**config.mk**
```make
export PLATFORM = asap7
export DESIGN_NAME = bin_to_seg_encoder
export DESIGN_NICKNAME = d
export VERILOG_FILES = /design/src/rtl/seg_pkg.sv /design/src/rtl/seg7_digit_decode.sv /design/src/rtl/bin_to_seg_encoder.sv
export SDC_FILE = /design/constraint.sdc
export NUM_CORES = 1
export LEC_CHECK = 0
export BUFFER_PORTS_ARGS = -buffer_cell BUFx2_ASAP7_75t_R
export CAP_MARGIN = 20
export CORE_MARGIN = 1
export CORE_UTILIZATION = 49
export CORNER = BC
export CTS_CLUSTER_DIAMETER = 25
export DETAILED_ROUTE_END_ITERATION = 8
export MAX_ROUTING_LAYER = M5
export PLACE_DENSITY = 0.78
export SYNTH_ARGS = -nofsm -noshare
export SYNTH_HDL_FRONTEND = slang
export SYNTH_HIERARCHICAL = 1
export SYNTH_MINIMUM_KEEP_SIZE = 0
export SYNTH_SLANG_ARGS = --single-unit
```
**constraint.sdc**
```tcl
# times in ps, capacitances in fF
create_clock -name clk -period 240 [get_ports clk]
set_clock_uncertainty 15 [all_clocks]
set_input_delay 36 -clock clk [delete_from_list [all_inputs] [get_ports clk]]
set_output_delay 36 -clock clk [all_outputs]
set_load 0.5 [all_outputs]
```
**src/rtl/seg_pkg.sv**
```systemverilog
// Shared types and constants for the binary-to-7-segment encoder.
//   seg_t       : one digit pattern, bit order {DP,G,F,E,D,C,B,A}, active-low
//   SEG_DIGIT   : patterns for decimal digits 0..9
//   state_t     : encoder FSM states
//   pow10       : elaboration-time power of ten for the overflow bound
package seg_pkg;

  typedef logic [7:0] seg_t;

  localparam seg_t SEG_BLANK   = 8'hFF;
  localparam seg_t SEG_DASH    = 8'hBF;
  localparam seg_t SEG_DP_MASK = 8'h7F;

  localparam seg_t SEG_DIGIT [0:9] = '{
    8'hC0, 8'hF9, 8'hA4, 8'hB0, 8'h99,
    8'h92, 8'h82, 8'hF8, 8'h80, 8'h90
  };

  typedef enum logic [1:0] {
    ST_IDLE,
    ST_CONVERT,
    ST_ENCODE
  } state_t;

  function automatic longint unsigned pow10(input int unsigned n);
    longint unsigned p;
    p = 1;
    for (int unsigned k = 0; k < n; k++) begin
      p = p * 10;
    end
    return p;
  endfunction

endpackage

```
**src/rtl/seg7_digit_decode.sv**
```systemverilog
// Combinational BCD nibble to 7-segment pattern decoder.
//   nibble : 4-bit BCD digit
//   seg    : active-low pattern; non-decimal nibbles show a dash
module seg7_digit_decode
  import seg_pkg::*;
(
  input  logic [3:0] nibble,
  output seg_t       seg
);

  always_comb begin
    seg = SEG_DASH;
    if (nibble <= 4'd9) begin
      seg = SEG_DIGIT[nibble];
    end
  end

endmodule

```
**src/rtl/bin_to_seg_encoder.sv**
```systemverilog
// Iterative double-dabble binary to packed 7-segment encoder.
//   clk, rst  : clock, asynchronous active-low reset
//   in_valid  : request, accepted when in_valid && in_ready
//   in_ready  : idle, able to accept
//   in_data   : unsigned value to display
//   in_dp     : per-digit decimal point enables
//   blank_lz  : blank leading zeros
//   busy      : conversion in progress
//   done      : one-cycle pulse, display updated on the same edge
//   display   : packed patterns, digit i at [i*8+:8]
module bin_to_seg_encoder
  import seg_pkg::*;
#(
  parameter int unsigned NUM_DIGITS = 8,
  parameter int unsigned BIN_WIDTH  = 27
) (
  input  logic                    clk,
  input  logic                    rst,
  input  logic                    in_valid,
  output logic                    in_ready,
  input  logic [BIN_WIDTH-1:0]    in_data,
  input  logic [NUM_DIGITS-1:0]   in_dp,
  input  logic                    blank_lz,
  output logic                    busy,
  output logic                    done,
  output logic [NUM_DIGITS*8-1:0] display
);

  localparam int unsigned BCD_W = 4 * NUM_DIGITS;
  localparam int unsigned CNT_W = $clog2(BIN_WIDTH + 1);
  localparam logic [BIN_WIDTH+3:0] MAX_VAL = (BIN_WIDTH + 4)'(pow10(NUM_DIGITS) - 64'd1);

  state_t state, state_next;

  logic [BCD_W-1:0]      bcd, bcd_adj;
  logic [BIN_WIDTH-1:0]  bin;
  logic [CNT_W-1:0]      cnt;
  logic [NUM_DIGITS-1:0] dp_q;
  logic                  blz_q;
  logic                  ovf;
  logic                  accept;
  logic                  last_iter;

  seg_t                  dec [NUM_DIGITS];
  logic [NUM_DIGITS*8-1:0] disp_next;
  logic                  upper_zero;
  logic                  dp_seen;
  seg_t                  pat;

  assign accept    = in_valid && (state == ST_IDLE);
  assign last_iter = (cnt == CNT_W'(BIN_WIDTH - 1));

  // State register
  always_ff @(posedge clk or negedge rst) begin
    if (!rst) begin
      state <= ST_IDLE;
    end else begin
      state <= state_next;
    end
  end

  // Next-state logic
  always_comb begin
    state_next = state;
    case (state)
      ST_IDLE:    if (in_valid)  state_next = ST_CONVERT;
      ST_CONVERT: if (last_iter) state_next = ST_ENCODE;
      ST_ENCODE:                 state_next = ST_IDLE;
      default:                   state_next = ST_IDLE;
    endcase
  end

  // Status outputs
  always_comb begin
    in_ready = (state == ST_IDLE);
    busy     = (state != ST_IDLE);
  end

  // Add-3 correction applied before every shift
  always_comb begin
    bcd_adj = '0;
    for (int unsigned d = 0; d < NUM_DIGITS; d++) begin
      bcd_adj[d*4+:4] = (bcd[d*4+:4] >= 4'd5) ? bcd[d*4+:4] + 4'd3 : bcd[d*4+:4];
    end
  end

  always_ff @(posedge clk or negedge rst) begin
    if (!rst) begin
      bcd   <= '0;
      bin   <= '0;
      cnt   <= '0;
      dp_q  <= '0;
      blz_q <= 1'b0;
      ovf   <= 1'b0;
    end else if (accept) begin
      bcd   <= '0;
      bin   <= in_data;
      cnt   <= '0;
      dp_q  <= in_dp;
      blz_q <= blank_lz;
      ovf   <= ({4'b0000, in_data} > MAX_VAL);
    end else if (state == ST_CONVERT) begin
      bcd <= {bcd_adj[BCD_W-2:0], bin[BIN_WIDTH-1]};
      bin <= bin << 1;
      cnt <= cnt + CNT_W'(1);
    end
  end

  for (genvar g = 0; g < NUM_DIGITS; g++) begin : g_dec
    seg7_digit_decode u_dec (
      .nibble (bcd[g*4+:4]),
      .seg    (dec[g])
    );
  end

  // Scan from the most significant digit down so the "all higher digits zero"
  // and "a DP at or above this digit" conditions accumulate in one pass.
  always_comb begin
    disp_next  = '1;
    upper_zero = 1'b1;
    dp_seen    = 1'b0;
    pat        = SEG_BLANK;
    for (int unsigned k = 0; k < NUM_DIGITS; k++) begin
      upper_zero = upper_zero && (bcd[(NUM_DIGITS-1-k)*4+:4] == 4'd0);
      dp_seen    = dp_seen || dp_q[NUM_DIGITS-1-k];
      if (ovf) begin
        pat = SEG_DASH;
      end else if (blz_q && (k != NUM_DIGITS - 1) && upper_zero && !dp_seen) begin
        pat = SEG_BLANK;
      end else begin
        pat = dec[NUM_DIGITS-1-k];
      end
      if (dp_q[NUM_DIGITS-1-k]) begin
        pat = pat & SEG_DP_MASK;
      end
      disp_next[(NUM_DIGITS-1-k)*8+:8] = pat;
    end
  end

  always_ff @(posedge clk or negedge rst) begin
    if (!rst) begin
      display <= '1;
      done    <= 1'b0;
    end else begin
      done <= 1'b0;
      if (state == ST_ENCODE) begin
        display <= disp_next;
        done    <= 1'b1;
      end
    end
  end

endmodule

```
======== After elaboration in Yosys (flattened, before gate mapping) ========
Memory sizes are Yosys's and may differ from the RTL's.
Index checks and enable logic that the tools add are counted.
word-level totals
  bits in registers ....................... 141
  memory bits (read-only) ................. 1,024
  word-level logic and storage cells ...... 174
  memories kept ........................... 8
memory list
  memory           depth  bits a word  read ports  clocked after memory_dff  write ports  line                     text
  (no name shown)  16     8            1           0                         0            seg7_digit_decode.sv:14  seg = SEG_DIGIT[nibble];
  (no name shown)  16     8            1           0                         0            seg7_digit_decode.sv:14
  (no name shown)  16     8            1           0                         0            seg7_digit_decode.sv:14
  (no name shown)  16     8            1           0                         0            seg7_digit_decode.sv:14
  (no name shown)  16     8            1           0                         0            seg7_digit_decode.sv:14
  (no name shown)  16     8            1           0                         0            seg7_digit_decode.sv:14
  +2 memories      --     --           --          --                        --           --
operators by class
  add/sub/neg operators ................... 9
  magnitude comparators ................... 25
  equal/unequal tests ..................... 5
  muxes and demuxes ....................... 65
  bitwise operators ....................... 8
  reduce and logical (&&, ||, !) cells .... 45
operator list
  cell                                                                   count
  8-bit 2-to-1 mux                                                       47
  32-bit 2-to-1 mux                                                      2
  27-bit 2-to-1 mux                                                      2
  5-bit >= comparator, second input constant                             8
  4-bit inverter with 5-bit output                                       8
  4-bit by 3-bit >= comparator with 1-bit output, second input constant  8
  4-bit <= comparator, second input constant                             8
  4-bit by 2-bit adder with 4-bit output, second input constant          7
  4-bit logical NOT                                                      7
  4-bit 2-to-1 mux                                                       7
  27-bit greater-than comparator, second input constant                  1
  1-bit logical AND                                                      21
  5-bit 2-to-1 mux                                                       2
  1-bit logical NOT                                                      7
  1-bit logical OR                                                       6
  5-bit by 1-bit adder with 5-bit output, second input constant          1
  5-bit equality test, second input constant                             1
  2-bit 2-to-1 mux                                                       2
  2-bit inequality test, second input constant                           2
  2-bit case mux with 2 select lines                                     1
  2-bit nonzero test                                                     2
  3-bit by 2-bit adder with 3-bit output, second input constant          1
  3-bit 2-to-1 mux                                                       1
  2-bit by 1-bit equality test with 1-bit output, second input constant  1
  other kinds (4)                                                        4

======== Logic depth before layout (Yosys ltp) ========
Gate-level depths: netlist (run 1).
  word-level depth ........................ 12
  gate-level depth with buffers ........... 8
  gate-level depth less buffers ........... 6

======== By module ========
The synthesis (run 1) kept the hierarchy.
modules (own cells, without submodules)
  module                                  times used  cells an instance  area an instance (µm²)
  bin_to_seg_encoder                      1           697                101.127
  seg7_digit_decode (g_dec[3].u_dec ...)  5           28                 2.610
  seg7_digit_decode (g_dec[1].u_dec ...)  2           25                 2.231
  seg7_digit_decode (g_dec[0].u_dec)      1           25                 2.304

======== Least setup slack after synthesis (run 1) ========
No wires, ideal clock.
  path type ............................... reg2reg
  start ................................... reg bcd[26]
  end ..................................... reg display[10]
  data arrival time ....................... 181.2 ps
  required time ........................... 210.3 ps
  path slack .............................. 29.2 ps
  cell stages (with the launch flop) ...... 7
  clock period less this slack ............ 210.8 ps
  cells stage by stage .................... DFFASRHQNx1 > BUFx6f > AND4x2 > AND3x4 > AND5x2 > AO31x2 > OA22x2
on the way
  word-level cells in the longest chain between the ends .. 12
ends and longest elaborated chain
  item                            line                       text
  from (decl)                     bin_to_seg_encoder.sv:35   logic [BCD_W-1:0] bcd, bcd_adj;
  from (signal assigned)          bin_to_seg_encoder.sv:103  bcd <= {bcd_adj[BCD_W-2:0], bin[BIN_WIDTH-1]};
  4-bit logical NOT               bin_to_seg_encoder.sv:124  upper_zero = upper_zero && (bcd[(NUM_DIGITS-1-k)*4+:4] == 4'd0);
  1-bit logical AND (6 in a row)  bin_to_seg_encoder.sv:124
  1-bit logical AND (2 in a row)  bin_to_seg_encoder.sv:128  end else if (blz_q && (k != NUM_DIGITS - 1) && upper_zero && !dp_seen) begin
  8-bit 2-to-1 mux                bin_to_seg_encoder.sv:128
  8-bit 2-to-1 mux                bin_to_seg_encoder.sv:126  if (ovf) begin
  8-bit 2-to-1 mux                bin_to_seg_encoder.sv:133  if (dp_q[NUM_DIGITS-1-k]) begin
  to (signal assigned)            bin_to_seg_encoder.sv:147  display <= disp_next;
  to (decl)                       bin_to_seg_encoder.sv:26   output logic [NUM_DIGITS*8-1:0] display
No other way between the ends.
A chain may end at the register's enable or synchronous reset.

======== Worst setup path in the final report (run 1) ========
  start ................................... reg state[1]
  end ..................................... reg display[39]
on the way
  word-level cells in the longest chain between the ends .. 1
ends and longest elaborated chain
  item                    line                       text
  from (decl)             bin_to_seg_encoder.sv:33   state_t state, state_next;
  from (signal assigned)  bin_to_seg_encoder.sv:58   state <= state_next;
  2-bit equality test     bin_to_seg_encoder.sv:146  if (state == ST_ENCODE) begin
No other way between the ends.

==> results of run 1 <==
[cells in the final DEF, fill, tap and decap left out, drive strengths merged]
| cell | Yosys | layout |
|---|---|---|
| AND2 | 25 | 25 |
| AND3 | 54 | 54 |
| AND4 | 13 | 13 |
| AND5 | 6 | 6 |
| AO21 | 124 | 124 |
| AO22 | 9 | 9 |
| AO221 | 4 | 4 |
| AO31 | 1 | 1 |
| AO32 | 43 | 43 |
| AOI21 | 3 | 3 |
| AOI22 | 16 | 16 |
| BUF | 55 | 248 |
| CKINVDC | 0 | 3 |
| DFFASRHQN | 141 | 141 |
| INV | 190 | 200 |
| NAND2 | 25 | 25 |
| NAND3 | 1 | 1 |
| NOR2 | 41 | 41 |
| OA21 | 43 | 43 |
| OA211 | 12 | 12 |
| OA22 | 24 | 24 |
| OAI21 | 5 | 5 |
| OR2 | 14 | 14 |
| OR3 | 35 | 35 |
| OR4 | 4 | 4 |
| OR5 | 4 | 4 |
| TIEHI | 9 | 149 |
| XNOR2 | 11 | 11 |
[power groups by stage]
| stage | sequential (uW) | clock [uW] | combinational [uW] |
|---|---|---|---|
| 5_1_grt | 1370 | 921 | 2800 |
| 3_5_place_dp | 1370 | 0 | 2600 |
| 3_3_place_gp | 1360 | 0 | 2580 |
| 6_report | 1360 | 884 | 2680 |
| 2_1_floorplan | 1350 | 0 | 2330 |
| 4_1_cts | 1350 | 890 | 2670 |
[final timing paths]
kind	start	to	slack [ps]	depth (start not counted)
max in group asynchronous	rst	display[6]	138	4
worst max-delay path	state[1]	display[39]	14	6
worst max register to register	state[1]	display[39]	14	6
min in group asynchronous	rst	bcd[15]	4	4
worst min register to register	display[41]	display[41]	23	1
worst min-delay path	in_valid	cnt[3]	3	4
[kinds of logic (layout without fill, tap and decap cells)]
| logic type | count (synthesis) | after routing |
|---|---|---|
| compound gates | 284 | 284 |
| simple gates | 222 | 222 |
| flops | 141 | 141 |
| buf+inv | 245 | 451 |
| xor+xnor | 11 | 11 |
| other cells | 9 | 149 |
[per-layer routing]
metal  share of wire  vias to the layer above
M7                 0                        -
M6                 0                        0
M5             0.025                        0
M4              0.10                       69
M3              0.52                      609
M2              0.35                     5057
M1                 -                     3597
[worst reg2reg max path, stage by stage (launching register included)]
cell         delay, ps
DFFASRHQNx1         54
INVx1               19
NAND2x1             33
INVx1               15
BUFx6f              26
OA211x2             42
AO21x1              16
[area by class of cell]
type                       instances  area (um^2)  share of cell area
clock buffer                      19         3.78              0.0254
clock inverter                    13         1.87              0.0126
inverter                         190         8.33              0.0560
multi-input combinational        517         53.8               0.362
sequential                       141         53.5               0.359
tap                              114         3.32              0.0224
tie                              149         6.52              0.0438
timing repair buffer             229         17.7               0.119
[registers in the layout, summed over array words and instances (netlist names)]
register and cells:
display 64, bcd 32, bin 27, dp_q 8
cnt 5, state 2, blz_q 1, done 1
ovf 1
[stage by stage]
| step | utilization | hold WS (ps) | power, uW |
|---|---|---|---|
| floorplan | - | -4.79 | 3680 |
| global placement | 0.568 | 23.3 | 3940 |
| finish | 0.617 | 2.74 | 4920 |
| detailed placement | 0.568 | 23.6 | 3970 |
| CTS | 0.617 | 0.343 | 4920 |
| global route | 0.617 | 1.30 | 5090 |
==> impl_metrics.yaml, run 1 <==
route:
  dr.pass1.iters: 4
  num_vias: 9332
  first_iter_violations: 309
  dr_wl_m4_um: 256
  m2_length_um: 888
  vias_per_cell: 6.80
  drcViolationCount: 0
  ant_nets: 0
  post_drt_wl_per_cell_um: 1.84
  m3_length_um: 1320
  drt-total-wl_um: 2520
layout:
  finalInstanceArea_um2: 149
  areaGrowthSynthToFinish_pct: 23.0
  num-fill-cells: 1263
  fin_nets: 1284
  diodes: 0
  finalNonFillerCells: 1372
  drive_above_1_share: 0.327
sta:
  hold_viol_final: 0
  fmax_mhz: 4430
  tightest_slew_ps: 95.2
  finalCriticalPeriod_ps: 226
  rsz0062_at_grt: "no"
  drv_slew: 0
  min_period_over_period: 0.940
  final.setup.tns_ps: 0
  fin_ws_ps: 14.4
  slew_headroom: 0.702
  final-setup-viol-count: 0
worst_setup_path:
  cp_slowest_cell: "DFFASRHQNx1"
  slowest_delay_ps: 54
  worst_ep_required_time_ps: 282
  crit_family: "buffers and inverters"
  cp_num_buf_inv: 3
  cp-end-kind: "register"
  crit_type: "register to register"
  critPathLaunchType: "register"
  critPathMostFrequentCell: "INVx1"
  crit_fanout: 44
  arrival_ps: 268
  path_cells: "INVx1, NAND2x1, INVx1, BUFx6f, OA211x2, AO21x1"
clock_tree:
  clock_sinks: 141
  root_buffer: "BUFx4"
  cts-hold-fix-buffers: 84
  postCtsSetupBuffers: 0
  path_clk_slew_ps: 13
  cts_resized: 0
  clock_latency_ps: 64
  cts_buffers: 17
  cts_tree: "built"
  cts.htree.levels: 4
  cts.path.max_buffers: 2
yosys:
  async_flop_share: 1.00
  synth-simple-area-share: 0.177
  synthCells: 912
  yosysWarnings: 40
  avgSynthCellArea_um2: 0.133
  yosysTopAreaCell: "DFFASRHQNx1"
  synth.area.top_cells: "DFFASRHQNx1, AO21x1, INVx1"
  synth_fa_ha_area_frac: 0
  synth-compound-area-share: 0.252
  synth.yosys.seq_area_share: 0.442
  ys_ff_latch: 141
  synth_most_common_cell: "INVx1"
  yosys-top-cells-count: "INVx1, DFFASRHQNx1, AO21x1"
  yosys_most_used_dff: "DFFASRHQNx1"
  synth_xor_area_frac: 0.0152
  synth_top_area_share: 0.442
  ys_types: 43
  synth_area_um2: 121
  synth_comb_area_leader: "compound AO/OA/AOI/OAI gates"
die:
  die_w_um: 17.7
  dieArea_um2: 314
  num_rows: 57
  core_area_um2: 241
  io_pins: 106
  initial_core_util: 0.502
  die_h_um: 17.7
grt:
  use_m4: 0.0217
  grt_use_m3: 0.208
  track_usage: 0.127
  grt_pass1_wl_um: 4090
  grt.m2_usage: 0.222
  grt_start_max_net_pins: 45
  grt_busiest_layer: "M2"
  overflow: 0
  grt_pass1_vias: 8631
place:
  port_buffers: 105
  placedCellCount: 1255
  pre_cts_slack_ps: 19.6
  place_area_um2: 137
  hpwl_um: 1770
  place.gp.congestion: 0.609
pwr:
  p_int_uw: 2990
  powerDensity_mw_per_mm2: 33100
  power.share.sequential: 0.276
  power_frac_comb: 0.545
  peakVddDrop_mv: 9.24
  leakagePower_uw: 0.0766
  power_switching_share: 0.393
  clkPwrFrac: 0.180
  p_switching_uw: 1930
min_path:
  min_path_type: "primary input to register"
status:
  status: "finished, final reports clean"
run:
  maxCapViolations: 0
No activity file was read; power rests on OpenSTA's default activity.
==> run 2: changes to the inputs <==
- RECOVER_POWER: default -> 25
==> impl_metrics.yaml, run 2 (same netlist as run 1, synthesis figures left out) <==
status:
  status: "finished, final reports clean"
clock_tree:
  cts_tree: "built"
  clock_sinks: 141
  clock_latency_ps: 64
  cts.htree.levels: 4
  cts_buffers: 17
  postCtsSetupBuffers: 0
  path_clk_slew_ps: 13
  cts_resized: 0
  cts-hold-fix-buffers: 84
  root_buffer: "BUFx4"
  cts.path.max_buffers: 2
die:
  dieArea_um2: 314
  num_rows: 57
  die_h_um: 17.7
  core_area_um2: 241
  initial_core_util: 0.502
  die_w_um: 17.7
  io_pins: 106
worst_setup_path:
  crit_family: "buffers and inverters"
  critPathLaunchType: "register"
  crit_fanout: 44
  crit_type: "register to register"
  cp-end-kind: "register"
  critPathMostFrequentCell: "INVx1"
  path_cells: "INVx1, NAND2x1, INVx1, BUFx6f, OA211x2, AO21x1"
  arrival_ps: 268
  worst_ep_required_time_ps: 282
  cp_num_buf_inv: 3
  cp_slowest_cell: "DFFASRHQNx1"
  slowest_delay_ps: 54
sta:
  slew_headroom: 0.642
  drv_slew: 0
  fmax_mhz: 4430
  hold_viol_final: 0
  tightest_slew_ps: 114
  finalCriticalPeriod_ps: 226
  final-setup-viol-count: 0
  final.setup.tns_ps: 0
  min_period_over_period: 0.940
  rsz0062_at_grt: "no"
layout:
  final_cell_mix: "BUFx2, INVx1, TIEHIx1"
  final_common_cell: "BUFx2"
  areaGrowthSynthToFinish_pct: 22.8
  reg_top3: "display: 64 flops, bcd: 32 flops, bin: 27 flops"
  diodes: 0
  fin_nets: 1284
  drive_above_1_share: 0.327
  regMostFlops: "display"
  largest_register_ffs: 64
route:
  m3_length_um: 1320
  num_vias: 9346
  first_iter_violations: 313
  post_drt_wl_per_cell_um: 1.84
  top_layer: "M5"
  drcViolationCount: 0
  dr_wl_m4_um: 257
  ant_nets: 0
  vias_per_cell: 6.81
  drt-total-wl_um: 2530
  dr.pass1.iters: 4
  m2_length_um: 890
grt:
  grt_pass1_wl_um: 4090
  track_usage: 0.127
  overflow: 0
  grt_start_max_net_pins: 45
  grt_pass1_vias: 8631
place:
  hpwl_um: 1770
  place.gp.congestion: 0.609
  port_buffers: 105
pwr:
  total_power_uw: 4920
  peakVddDrop_mv: 9.25
  powerDensity_mw_per_mm2: 33200
  leakagePower_uw: 0.0763
min_path:
  min_path_type: "primary input to register"
run:
  maxCapViolations: 0
## run 2: through the flow
stage | worst slack (ps) | util | cell area, um^2 | cells | hold WS [ps]
detailed placement | 19.6 | 0.568 | 137 | 1255 | 23.6
global route | 6.98 | 0.616 | 148 | 1372 | 1.30
floorplan | 29.2 | - | 127 | 1052 | -4.79
finish | 14.3 | 0.616 | 148 | 1372 | 2.77
CTS | 16.0 | 0.617 | 149 | 1371 | 0.343
global placement | 22.4 | 0.568 | 137 | 1255 | 23.3
## run 2: path summary, 6_finish.rpt
kind,startpoint,end,slack (ps),depth (start not counted)
setup / recovery,state[1],display[39],14,6
hold / removal,in_valid,cnt[3],3,4
setup reg to reg,state[1],display[39],14,6
hold reg to reg,display[41],display[41],23,1
max in group asynchronous,rst,display[53],126,4
min in group asynchronous,rst,bcd[16],17,4
## run 2: final cells by class
type | instances | area (um^2)
Fill cell | 1263 | 92.5
Multi-Input combinational cell | 517 | 53.8
Timing Repair Buffer | 229 | 17.5
Inverter | 190 | 8.33
Tie cell | 149 | 6.52
Clock buffer | 19 | 3.78
Clock inverter | 13 | 1.87
Tap cell | 114 | 3.32
Sequential cell | 141 | 53.5
## run 2: per-layer routing
metal | GRT usage | up-vias
M2 | 0.222 | 5063
M1 | - | 3597
M3 | 0.208 | 617
M6 | - | 0
M4 | 0.0217 | 69
M5 | 0.0212 | 0
M7 | - | -
## run 2: worst reg2reg max path, delay by kind of cell, from the launching register on
kind            cells  stage delay (ps)
buf+inv             3               61
compound gates      2               58
flops               1               54
simple gates        1               33
## run 2: power by group
part	switching [uW]	internal [uW]	total, uW
Sequential	221	1140	1360
Clock	407	478	884
Combinational	1310	1370	2680
Total	1930	2990	4920
==> run 3: changes to the inputs <==
- clock period: 240 -> 270 ps (I/O delays scaled with it)
==> impl_metrics.yaml, run 3 (same netlist as run 1, synthesis figures left out) <==
pwr:
  power_frac_comb: 0.525
  power_switching_share: 0.405
  p_switching_uw: 1760
  peakVddDrop_mv: 9.02
  total_power_uw: 4330
  p_int_uw: 2580
  powerDensity_mw_per_mm2: 29300
  leakagePower_uw: 0.0741
  clkPwrFrac: 0.189
  power.share.sequential: 0.287
min_path:
  min_path_type: "primary input to register"
  min-delay-start: "in_data[25]"
  hold_depth: 4
  holdPathEnd: "bin[25]"
clock_tree:
  cts_tree: "built"
  cts_buffers: 17
  cts.path.max_buffers: 2
  path_clk_slew_ps: 14
  cts.htree.levels: 4
  postCtsSetupBuffers: 0
  root_buffer: "BUFx4"
  clock_latency_ps: 64
  clock_sinks: 141
sta:
  tightest_slew_ps: 105
  final-setup-viol-count: 0
  slew_headroom: 0.673
  drv_slew: 0
  min_period_over_period: 0.890
  rsz0062_at_grt: "no"
  whs_ps: 4.65
  fmax_mhz: 4160
  final.setup.tns_ps: 0
  hold_viol_final: 0
  fin_ws_ps: 29.8
  finalCriticalPeriod_ps: 240
die:
  num_rows: 57
  initial_core_util: 0.502
  io_pins: 106
  core_area_um2: 241
  die_w_um: 17.7
  die_h_um: 17.7
  dieArea_um2: 314
route:
  ant_nets: 0
  dr.pass1.iters: 4
  top_layer: "M5"
  vias_per_cell: 6.84
  num_vias: 9233
  drt-total-wl_um: 2480
  m3_length_um: 1280
  drcViolationCount: 0
  post_drt_wl_per_cell_um: 1.83
  m2_length_um: 882
  dr_wl_m4_um: 258
  first_iter_violations: 270
layout:
  largest_register_ffs: 64
  final_common_cell: "BUFx2"
  drive_above_1_share: 0.314
  finalInstanceArea_um2: 148
  reg_top3: "display: 64 flops, bcd: 32 flops, bin: 27 flops"
  regMostFlops: "display"
  fin_nets: 1261
  final_cell_mix: "BUFx2, INVx1, TIEHIx1"
  diodes: 0
  areaGrowthSynthToFinish_pct: 22.5
worst_setup_path:
  arrival_ps: 272
  reg2reg_to: "display[42]"
  crit_fanout: 17
  r2r_slack_ps: 30
  r2r-start: "state[1]"
  worst_ep_required_time_ps: 302
  crit_type: "register to register"
  cp-end-kind: "register"
  critPathLaunchType: "register"
  r2r_cells: 4
place:
  place_area_um2: 135
  place.gp.congestion: 0.610
  pre_cts_slack_ps: 33.4
  hpwl_um: 1690
  port_buffers: 105
grt:
  grt_start_max_net_pins: 35
  grt_pass1_vias: 8321
  grt_pass1_wl_um: 4010
  overflow: 0
  track_usage: 0.124
status:
  status: "finished, final reports clean"
run:
  maxCapViolations: 0
==> run 3: cell count changes in the layout (fill, tap and decap cells not counted), sizes merged <==
cell / delta
BUF: -25
CKINVDC: +8
INV: -6
==> run 3: final cells by class <==
type                    instances  area (um^2)
tie cells                     149         6.52
repair buffers                206         15.3
well taps                     114         3.32
clock buffers                  17         3.37
multi-input cells             517         53.8
fillers                      1202         92.8
inverters                     190         8.33
clock inverters                15         4.14
flip-flops and latches        141         53.5
==> run 3: stage by stage <==
stage                util  std cells
floorplan               -       1052
global placement    0.560       1234
detailed placement  0.560       1234
CTS                 0.615       1347
global route        0.615       1349
finish              0.615       1349
==> run 3: what timing repair did <==
action,in CTS,in global routing
hold buffers,81,2
resized for setup,0,0
endpoints found under the hold margin,63,2
==> run 3: power groups by stage <==
stage / Sequential, uW / Combinational [uW] / Clock (uW)
detailed placement: 1250 / 2210 / 0
global route: 1260 / 2380 / 849
floorplan: 1200 / 2070 / 0
finish: 1240 / 2270 / 817
CTS: 1240 / 2270 / 821
global placement: 1250 / 2190 / 0
==> run 3: how the worst max path moves through the flow <==
stage,start,to,slack (ps),cells after the start
floorplan,bcd[26],display[10],59,6
global placement,state[1],display[45],38,4
detailed placement,state[1],display[45],33,4
CTS,state[1],display[42],31,4
global route,state[1],display[42],24,4
finish,state[1],display[42],30,4
==> run 3: per-layer routing <==
metal,up-vias,global-route usage
M7,-,-
M6,0,-
M5,0,0.0195
M4,68,0.0255
M3,624,0.201
M2,4989,0.219
M1,3552,-
==> run 3: worst max-delay path, cell delays in order (launching register included) <==
cell and delay, ps:
DFFASRHQNx1 65, BUFx3 30, OR3x1 47, NOR2x1 44, AOI22x1 18
